<file path="src/rtl/protobuf_pkg.sv">
// Shared protobuf wire-format constants and types.
// Used by the varint decoder and the downstream field decoder.
package protobuf_pkg;

    localparam int unsigned MAX_VARINT_BYTES = 10;
    localparam int unsigned VARINT_VALUE_W   = 64;

    typedef enum logic [1:0] {
        IDLE,
        ACCUM,
        DISCARD
    } varint_state_t;

    function automatic logic VARINT_CONT(input logic [7:0] b);
        return b[7];
    endfunction

endpackage

</file>
<file path="src/rtl/protobuf_varint_decoder.sv">
// Reassembles base-128 varints from a wire byte stream into zero-extended values,
// flagging overlong varints and varints cut short by end of message.
module protobuf_varint_decoder
    import protobuf_pkg::*;
#(
    parameter int unsigned MAX_BYTES = MAX_VARINT_BYTES,
    parameter int unsigned VALUE_W   = VARINT_VALUE_W
) (
    input  logic               clk,
    input  logic               rst,
    input  logic [7:0]         in_data,
    input  logic               in_valid,
    output logic               in_ready,
    input  logic               in_last,
    output logic [VALUE_W-1:0] out_value,
    output logic [3:0]         out_nbytes,
    output logic               out_last,
    output logic               out_valid,
    input  logic               out_ready,
    output logic               err_overlong,
    output logic               err_truncated
);

    // Lanes are written into a vector wide enough for every byte, then the
    // bits at or above VALUE_W are dropped by the final slice.
    localparam int unsigned LanesW = 7 * MAX_BYTES;
    localparam int unsigned WideW  = (LanesW > VALUE_W) ? LanesW : VALUE_W;
    localparam int unsigned IdxW   = $clog2(WideW);

    varint_state_t      state_q, state_d;
    logic [VALUE_W-1:0] acc_q, acc_d;
    logic [3:0]         count_q, count_d;
    logic [VALUE_W-1:0] out_value_q, out_value_d;
    logic [3:0]         out_nbytes_q, out_nbytes_d;
    logic               out_last_q, out_last_d;
    logic               out_valid_q, out_valid_d;
    logic               err_overlong_q, err_overlong_d;
    logic               err_truncated_q, err_truncated_d;

    logic               accept;
    logic               cont;
    logic [IdxW-1:0]    lane_lsb;
    logic [WideW-1:0]   wide;
    logic [VALUE_W-1:0] merged;

    assign in_ready = !out_valid_q || out_ready;
    assign accept   = in_valid && in_ready;
    assign cont     = VARINT_CONT(in_data);

    always_comb begin
        lane_lsb = IdxW'(7 * count_q);
        wide     = WideW'(acc_q);
        wide[lane_lsb +: 7] = in_data[6:0];
        merged   = wide[VALUE_W-1:0];
    end

    always_comb begin
        state_d         = state_q;
        acc_d           = acc_q;
        count_d         = count_q;
        out_value_d     = out_value_q;
        out_nbytes_d    = out_nbytes_q;
        out_last_d      = out_last_q;
        out_valid_d     = out_valid_q && !out_ready;
        err_overlong_d  = 1'b0;
        err_truncated_d = 1'b0;

        if (accept) begin
            unique case (state_q)
                IDLE, ACCUM: begin
                    if (!cont) begin
                        out_valid_d  = 1'b1;
                        out_value_d  = merged;
                        out_nbytes_d = count_q + 4'd1;
                        out_last_d   = in_last;
                        acc_d        = '0;
                        count_d      = '0;
                        state_d      = IDLE;
                    end else if (in_last) begin
                        err_truncated_d = 1'b1;
                        acc_d           = '0;
                        count_d         = '0;
                        state_d         = IDLE;
                    end else if (count_q == 4'(MAX_BYTES - 1)) begin
                        err_overlong_d = 1'b1;
                        acc_d          = '0;
                        count_d        = '0;
                        state_d        = DISCARD;
                    end else begin
                        acc_d   = merged;
                        count_d = count_q + 4'd1;
                        state_d = ACCUM;
                    end
                end
                DISCARD: begin
                    if (!cont || in_last) begin
                        state_d = IDLE;
                    end
                end
                default: state_d = IDLE;
            endcase
        end
    end

    always_ff @(posedge clk) begin
        if (rst) begin
            state_q         <= IDLE;
            acc_q           <= '0;
            count_q         <= '0;
            out_value_q     <= '0;
            out_nbytes_q    <= '0;
            out_last_q      <= 1'b0;
            out_valid_q     <= 1'b0;
            err_overlong_q  <= 1'b0;
            err_truncated_q <= 1'b0;
        end else begin
            state_q         <= state_d;
            acc_q           <= acc_d;
            count_q         <= count_d;
            out_value_q     <= out_value_d;
            out_nbytes_q    <= out_nbytes_d;
            out_last_q      <= out_last_d;
            out_valid_q     <= out_valid_d;
            err_overlong_q  <= err_overlong_d;
            err_truncated_q <= err_truncated_d;
        end
    end

    assign out_value     = out_value_q;
    assign out_nbytes    = out_nbytes_q;
    assign out_last      = out_last_q;
    assign out_valid     = out_valid_q;
    assign err_overlong  = err_overlong_q;
    assign err_truncated = err_truncated_q;

endmodule

</file>
<file path="config.mk">
export PLATFORM = asap7
export DESIGN_NAME = protobuf_varint_decoder
export DESIGN_NICKNAME = d
export VERILOG_FILES = /design/src/rtl/protobuf_pkg.sv /design/src/rtl/protobuf_varint_decoder.sv
export SDC_FILE = /design/constraint.sdc
export NUM_CORES = 1
export LEC_CHECK = 0
export ABC_CLOCK_PERIOD_IN_PS = 170
export BUFFER_PORTS_ARGS = -buffer_cell BUFx4_ASAP7_75t_R
export CAP_MARGIN = 20
export CORE_MARGIN = 3
export CORE_UTILIZATION = 30
export CORNER = BC
export DETAILED_ROUTE_END_ITERATION = 6
export PLACE_DENSITY = 0.57
export SYNTH_ARGS = -nofsm -noshare
export SYNTH_HDL_FRONTEND = slang
export SYNTH_SLANG_ARGS = --single-unit
</file>
<file path="constraint.sdc">
# times in ps, capacitances in fF
create_clock -name clk -period 170 [get_ports clk]
set_clock_uncertainty 5 [all_clocks]
set_input_delay 17 -clock clk [delete_from_list [all_inputs] [get_ports clk]]
set_output_delay 17 -clock clk [all_outputs]
set_load 5 [all_outputs]
</file>
### Yosys cells after proc, flatten, opt, wreduce, memory -nomap -nowiden

Cells that the tools add are included.

* register bits after elaboration: 142
* bits of input ports: 13

* add/sub/neg operators: 2
* multipliers: 1
* equality and inequality tests: 4
* shift-type cells: 2
* muxes and demuxes: 17
* bitwise operators: 3
* reductions and logical operators: 14

Operator list (number)
* $mux 64: 3
* $bwmux 70: 1
* $shift 7x9->70 const A: 1
* $shiftx 7x9->70: 1
* $mux 4: 3
* $neg 7->9: 1
* $mux 2: 4
* $mul 3x4->7 const A: 1
* $mux 1: 5
* $reduce_or 5->1: 1
* $add 4x1->4 const B: 1
* $eq 4x4->1 const B: 1
* $pmux 2 s2: 1
* $reduce_and 2->1: 2
* $reduce_or 4->1: 1
* $logic_not 1->1: 3
* $not 1->1: 3
* $reduce_and 3->1: 1
* $eq 2x1->1 const B: 1
* $eq 2x2->1 const B: 1
* $logic_and 1x1->1: 2
* $logic_not 2->1: 1
* $logic_or 1x1->1: 2
* $ne 2x2->1 const B: 1
* $reduce_or 2->1: 1

### Longest topological paths before layout

Gate-level depths: netlist of run 1.

* depth in word-level cells: 7
* gate-level depth with buffers: 7
* gate-level depth less buffers: 4

### Worst setup path before layout of run 1

No wires, ideal clock.

* path kind: reg-to-reg
* start: register count_q[1]
* end: register acc_q[0]
* setup time: 13.1 ps
* arrival: 166.6 ps
* setup slack: -14.6 ps
* stages on the path, launching flop included: 8
* buffers on the path: 3
* clock period less this slack: 184.6 ps
* path through: DFFHQNx1 > BUFx4f > NAND2x2 > NOR2x2 > OR5x1 > BUFx6f > BUFx12f > OAI22x1

* word-level cells in the longest chain between the ends: 7

RTL lines
* from (decl): RTL line protobuf_varint_decoder.sv:32 `logic [3:0] count_q, count_d;`
* from (signal assigned): RTL line protobuf_varint_decoder.sv:119 `count_q <= count_d;`
* $mul 3x4->7: RTL line protobuf_varint_decoder.sv:51 `lane_lsb = IdxW'(7 * count_q);`
* $neg 7->9: RTL line protobuf_varint_decoder.sv:53 `wide[lane_lsb +: 7] = in_data[6:0];`
* $shiftx 7x9->70 or $shift 7x9->70 (tied branches): RTL line protobuf_varint_decoder.sv:53
* $bwmux 70: RTL line protobuf_varint_decoder.sv:53
* $mux 64 *: RTL line protobuf_varint_decoder.sv:84 `end else if (count_q == 4'(MAX_BYTES - 1)) begin`
* $mux 64 *: RTL line protobuf_varint_decoder.sv:79 `end else if (in_last) begin`
* $mux 64 *: RTL line protobuf_varint_decoder.sv:71 `if (!cont) begin`
* to (signal assigned): RTL line protobuf_varint_decoder.sv:108 `acc_q <= '0;`
* to (signal assigned): RTL line protobuf_varint_decoder.sv:118 `acc_q <= acc_d;`
* to (decl): RTL line protobuf_varint_decoder.sv:31 `logic [VALUE_W-1:0] acc_q, acc_d;`

Every way passes the cells marked *; elsewhere a longest branch is shown, timed or not.
A chain may end at the register's enable or synchronous reset.

### Worst setup path after layout of run 1

* start: register count_q[1]
* end: register acc_q[27]

Same word-level chain as after synthesis.

==> results.py, run 1 <==
metrics = {
    "cells_and_area": {
        "diodes": 0,
        "fill_cells": 1432,
        "finalNetCount": 834,
        "area_growth_pct": 27.1,
        "stdcell_count": 960,
        "drive_above_1_share_pct": 34.7,
    },
    "setup_path": {
        "crit_fanout": 7,
        "required_ps": 216,
        "criticalPathCategory": "reg2reg",
        "cpLargestDelayFamily": "buffers and inverters",
        "critical_path.max_stage_delay_ps": 46,
        "crit_buf_inv": 3,
        "critPathLaunchType": "flip-flop",
        "cp-end-kind": "flip-flop",
        "path_cells": "BUFx3, BUFx6f, BUFx12f, OR4x2, AO21x2, OAI22x1",
        "slowest_stage": "DFFHQNx1",
        "worst_ep_arrival_time_ps": 232,
    },
    "floorplan": {
        "rows": 63,
        "start_util_pct": 31.0,
        "pin_count": 86,
        "die_y_um": 23.5,
        "fp.coreArea_um2": 297,
        "dieWidth_um": 23.5,
        "dieArea_um2": 553,
    },
    "yosys": {
        "syn_area_um2": 92.0,
        "yosysTopAreaCell": "DFFHQNx1",
        "synthDistinctLibCells": 29,
        "synth-seq-area-share_pct": 45.0,
        "synth_xor_area_share_pct": 0.349,
        "synth_compound_area_share_pct": 32.9,
        "synth_warnings": 1,
        "synthArstFlopShare_pct": 0,
        "yosysMostFrequentCell": "DFFHQNx1",
        "synth_seq_cells": 142,
        "synth_top_cell_area_share_pct": 45.0,
        "synthTopCellsByArea": "DFFHQNx1 45%, AO21x1 12%, OAI22x1 10%",
        "synth_flop_cell": "DFFHQNx1",
        "synth_fp_nets": 686,
        "syn_inst": 673,
        "synthAdderAreaFrac_pct": 0,
        "syn_avg_cell_area_um2": 0.137,
        "synth_comb_area_leader": "compound AO/OA/AOI/OAI gates",
        "yosys.area_share.simple_pct": 11.4,
        "ys_top_cells_by_count": "142 x DFFHQNx1, 124 x AO21x1, 88 x INVx1",
    },
    "place": {
        "dpl_worst_slack_ps": -12.7,
        "io_buffers": 85,
        "dp_hpwl_um": 1620,
        "dp_cells": 884,
        "gp_congestion": 0.536,
    },
    "global_routing": {
        "grt_max_degree": 27,
        "grt_pass1_vias": 6122,
        "gr-total-overflow": 0,
        "grt.total_usage_pct": 4.98,
        "grt_pass1_wl_um": 3480,
    },
    "power": {
        "powerDensity_nw_per_um2": 26300,
        "ir_worst_vdd_mv": 8.08,
        "p_leak_nw": 77.9,
    },
    "sta": {
        "grt_setup_unrepaired": "true",
        "fin_crit_sh_pct": 109,
        "setup_viol": 135,
        "setup_slack_ps": -15.6,
        "drv_slew": 0,
        "maxSlewHeadroom_pct": 78.8,
        "fmax_mhz": 5390,
        "hold_viol": 0,
        "worst_slew_pin_slew_ps": 67.8,
        "period_needed_ps": 186,
    },
    "drt": {
        "drt_pass1_iterations": 4,
        "wirelength_um": 2340,
        "antenna_left": 0,
        "drtIter0Drc": 183,
        "vias_per_cell": 7.01,
        "drc": 0,
        "wl_per_cell_um": 2.44,
        "vias": 6727,
    },
    "clock_tree": {
        "insertion_delay_ps": 65,
        "cts_buffers": 17,
        "path_clk_slew_ps": 12,
        "cts_sinks": 142,
        "cts_buffer_depth": 2,
        "cts-root-buf": "BUFx4",
        "htree_num_levels": 4,
        "cts_tree": "built",
    },
    "run_status": {
        "status": "finished, violations left",
        "violations": "setup timing",
    },
    "run": {
        "maxCapViolCount": 0,
    },
    "min_path": {
        "min_path_type": "in2reg",
    },
}
==> power breakdown <==
part / switching (mW) / leakage [nW] / total [mW] / internal (mW)
combinational: 0.260 / 50.1 / 0.457 / 0.198
sequential: 0.0241 / 23.3 / 1.34 / 1.32
clock: 0.498 / 4.60 / 1.27 / 0.776
==> repair_timing <==
| action | CTS | global route |
|---|---|---|
| cloned | 7 | 5 |
| endpoints found under the setup margin | 110 | 136 |
| hold buffers | 24 | 0 |
| pin swaps | 20 | 24 |
| resized for setup | 46 | 37 |
| setup buffers | 7 | 3 |
| hold endpoints to repair | 22 | 0 |
==> final cells by class <==
type                    instances  area (um^2)  share of cell area [%]
repair buffers                188         20.8                    17.8
well taps                     126         3.67                    3.14
flip-flops and latches        142         41.4                    35.4
inverters                      88         3.86                    3.31
multi-input cells             384         42.0                    35.9
clock buffers                  29         4.90                    4.19
clock inverters                 3        0.219                   0.187
==> sequential cells by signal, indices dropped and copies added, names as in the netlist <==
register,count
out_valid,1
err_truncated,1
acc_q,64
err_overlong,1
count_q,4
out_last,1
out_value,64
state_q,2
out_nbytes,4
==> per-layer routing <==
layer | vias to the layer above | wire [um] | global-route usage (%)
M7 | - | 0 | 0
M6 | 0 | 0 | 0
M5 | 0 | 83 | 1.65
M4 | 79 | 190 | 1.97
M3 | 296 | 1070 | 9.23
M2 | 3686 | 999 | 11.5
M1 | 2666 | - | -
==> worst register-to-register path: cells and delay by family, from the launching register on <==
family / cells / stage delay (ps)
compound gates: 2 / 36
buf+inv: 3 / 48
flops: 1 / 46
simple gates: 1 / 37
==> layout by cell type (no fill, tap or decap), types with 6 or more instances in the layout <==
master    count
AOI21x1      65
BUFx6f       26
AND4x1       30
OAI22x1      64
DFFHQNx1    142
BUFx2        30
BUFx3        39
BUFx12f      11
INVx1        87
OA211x2       9
AO21x1       99
AND3x1       18
BUFx10       16
AND5x1       14
OR3x1         6
OA21x2       12
BUFx4        84
AO21x2       25
BUFx4f        8
NAND2x1      14
==> path summary, 6_finish.rpt <==
kind / from / endpoint / slack, ps / cells after the start
min: in_last / err_overlong / 5 / 5
max reg2reg: count_q[1] / acc_q[27] / -16 / 6
min reg2reg: acc_q[16] / acc_q[16] / 30 / 1
max: count_q[1] / acc_q[27] / -16 / 6
==> through the flow <==
stage	hold slack [ps]	cell area, um^2	power (mW)	utilization [%]	setup TNS [ps]
finish	4.84	117	3.07	39.4	-1162
global route	2.26	117	3.15	39.4	-1872
CTS	2.10	116	3.08	38.9	-1114
detailed placement	29.8	105	1.81	35.5	-1016
global placement	29.8	105	1.81	35.5	-967
floorplan	11.5	92.2	1.67	-	-611
==> kinds of logic (layout without fill, tap and decap cells) <==
group / after synthesis / after routing
AOI/OAI and AO/OA: 275 / 275
xor gates and xnor gates: 2 / 2
buffers and inverters: 148 / 308
DFF: 142 / 142
and+or+nand+nor: 106 / 107
(Power assumes the default switching activity.)
==> run 2: changes to the inputs <==
--- a/config.mk
+++ b/config.mk
@@ -5,7 +5,7 @@
 export SDC_FILE = /design/constraint.sdc
 export NUM_CORES = 1
 export LEC_CHECK = 0
-export ABC_CLOCK_PERIOD_IN_PS = 170
+export ABC_CLOCK_PERIOD_IN_PS = 168
 export BUFFER_PORTS_ARGS = -buffer_cell BUFx4_ASAP7_75t_R
 export CAP_MARGIN = 20
 export CORE_MARGIN = 3
==> constraint.sdc (replaced) <==
# times in ps, capacitances in fF
create_clock -name clk -period 168 [get_ports clk]
set_clock_uncertainty 5 [all_clocks]
set_input_delay 16.8 -clock clk [delete_from_list [all_inputs] [get_ports clk]]
set_output_delay 16.8 -clock clk [all_outputs]
set_load 5 [all_outputs]
==> run 2 against run 1 <==
  * The flow still finishes with violations (setup timing)
  * Global-route usage grew 0.15 points
  * Via count grew 1.4%
  * Critical path depth is the same
  * Final area grew 2.9%
  * First-iteration DRC count grew 0.55%
  * Total power grew 12%
  * Combinational power grew 8.1%
  * Critical endpoint is now count_q[3]
  * Largest cell class unchanged
  * Highest routed layer unchanged
==> results.py, run 2 (synthesis gave the netlist of run 1 again) <==
metrics = {
    "floorplan": {
        "fp.coreArea_um2": 297,
        "rows": 63,
        "pin_count": 86,
        "die_y_um": 23.5,
        "start_util_pct": 31.0,
        "dieArea_um2": 553,
        "dieWidth_um": 23.5,
    },
    "run_status": {
        "violations": "setup timing",
        "status": "finished, violations left",
    },
    "drt": {
        "m2_length_um": 1030,
        "drt_pass1_iterations": 4,
        "m3_length_um": 1140,
        "drc": 0,
        "antenna_left": 0,
        "wirelength_um": 2460,
        "drtIter0Drc": 184,
        "vias": 6824,
        "wl_per_cell_um": 2.53,
        "vias_per_cell": 7.03,
        "wl_m4_um": 206,
    },
    "global_routing": {
        "grt_pass1_wl_um": 3580,
        "grt.total_usage_pct": 5.14,
        "gr-total-overflow": 0,
        "grt_pass1_vias": 6177,
        "grt_max_degree": 40,
    },
    "power": {
        "powerDensity_nw_per_um2": 28500,
        "power.total_mw": 3.43,
        "ir_worst_vdd_mv": 9.27,
        "p_leak_nw": 80.4,
    },
    "min_path": {
        "min_path_type": "in2reg",
    },
    "cells_and_area": {
        "multiInputGateArea_um2": 42.9,
        "drive_above_1_share_pct": 35.0,
        "diodes": 0,
        "finalNetCount": 845,
        "mostFrequentLayoutCells": "142 x DFFHQNx1, 115 x AO21x1, 86 x INVx1",
        "fill_cells": 1471,
        "area_growth_pct": 30.8,
        "regArea_um2": 41.4,
        "mostFrequentLayoutCell": "DFFHQNx1",
    },
    "clock_tree": {
        "cts_tree": "built",
        "cts_buffer_depth": 2,
        "cts-root-buf": "BUFx4",
        "path_clk_slew_ps": 12,
        "cts_buffers": 17,
        "htree_num_levels": 4,
        "insertion_delay_ps": 64,
        "cts_sinks": 142,
    },
    "sta": {
        "fin_crit_sh_pct": 110,
        "period_needed_ps": 185,
        "hold_viol": 0,
        "fmax_mhz": 5400,
        "setup_slack_ps": -17.3,
        "finalSetupTns_ps": -1315,
        "grt_setup_unrepaired": "true",
        "maxSlewHeadroom_pct": 79.2,
        "drv_slew": 0,
        "worst_slew_pin_slew_ps": 66.4,
        "setup_viol": 130,
    },
    "setup_path": {
        "cp-end-kind": "flip-flop",
        "critPathLaunchType": "flip-flop",
        "worst_ep_arrival_time_ps": 228,
        "required_ps": 211,
        "crit_fanout": 7,
        "criticalPathCategory": "reg2reg",
    },
    "place": {
        "io_buffers": 85,
        "dp_hpwl_um": 1620,
        "gp_congestion": 0.524,
        "dpl_worst_slack_ps": -16.2,
    },
    "run": {
        "maxCapViolCount": 0,
    },
}
run 2: changes by cell type in the layout (fill, tap and decap cells not counted), moves of 2 or more:
cell / previous run / this run
INVx5: 0 / 3
BUFx2: 30 / 27
BUFx12f: 11 / 9
BUFx4f: 8 / 5
INVx6: 0 / 2
NAND2x2: 2 / 11
AO21x2: 25 / 9
BUFx6f: 26 / 33
NAND2x1: 14 / 7
AO21x1: 99 / 115
BUFx24: 0 / 5
INVx3: 3 / 1
run 2: area by class of cell:
cell class              instances  area share (%)
clock inverters                 6           0.509
inverters                      88            3.22
multi-input cells             387            35.7
well taps                     126            3.05
clock buffers                  26            4.86
repair buffers                196            18.3
flip-flops and latches        142            34.4
run 2: worst max-delay path: stages (launching register included):
cell,delay [ps]
DFFHQNx1,46
NAND2x2,18
NOR2x2,9
OR5x2,38
BUFx6f,19
BUFx12f,19
OAI22x1,12
run 2: layer usage:
| layer | up-vias | part of all wire [%] | GRT usage, % |
|---|---|---|---|
| M7 | - | 0 | 0 |
| M6 | 0 | 0 | 0 |
| M5 | 0 | 3.5 | 1.59 |
| M4 | 71 | 8.4 | 2.21 |
| M3 | 324 | 46 | 9.80 |
| M2 | 3738 | 42 | 11.4 |
| M1 | 2691 | - | - |
run 2: timing repair:
action,CTS,global route
hold buffers,24,0
setup buffers,8,14
cloned,11,6
endpoints found under the setup margin,133,140
endpoints found under the hold margin,24,0
pin swaps,27,41
gates resized for setup,58,38
run 2: worst paths after layout:
kind,start,to,slack [ps],cells after the start
setup reg to reg,count_q[2],count_q[3],-17,6
hold reg to reg,acc_q[42],acc_q[42],30,1
hold / removal,rst,state_q[1],3,4
setup / recovery,count_q[2],count_q[3],-17,6
run 2: metrics by stage:
stage          hold WS, ps  cells  area, um^2  utilization (%)
5_1_grt               1.93    971         120             40.6
2_1_floorplan         11.3    673        92.2                -
3_5_place_dp          29.9    877         105             35.3
4_1_cts              0.770    952         117             39.4
3_3_place_gp          29.9    877         105             35.3
6_report              3.45    971         120             40.6
run 2: report_power, final:
group	internal, mW	total (mW)	switching [mW]
clock	1.01	1.58	0.567
combinational	0.220	0.494	0.275
sequential	1.33	1.36	0.0244
total	2.57	3.43	0.866
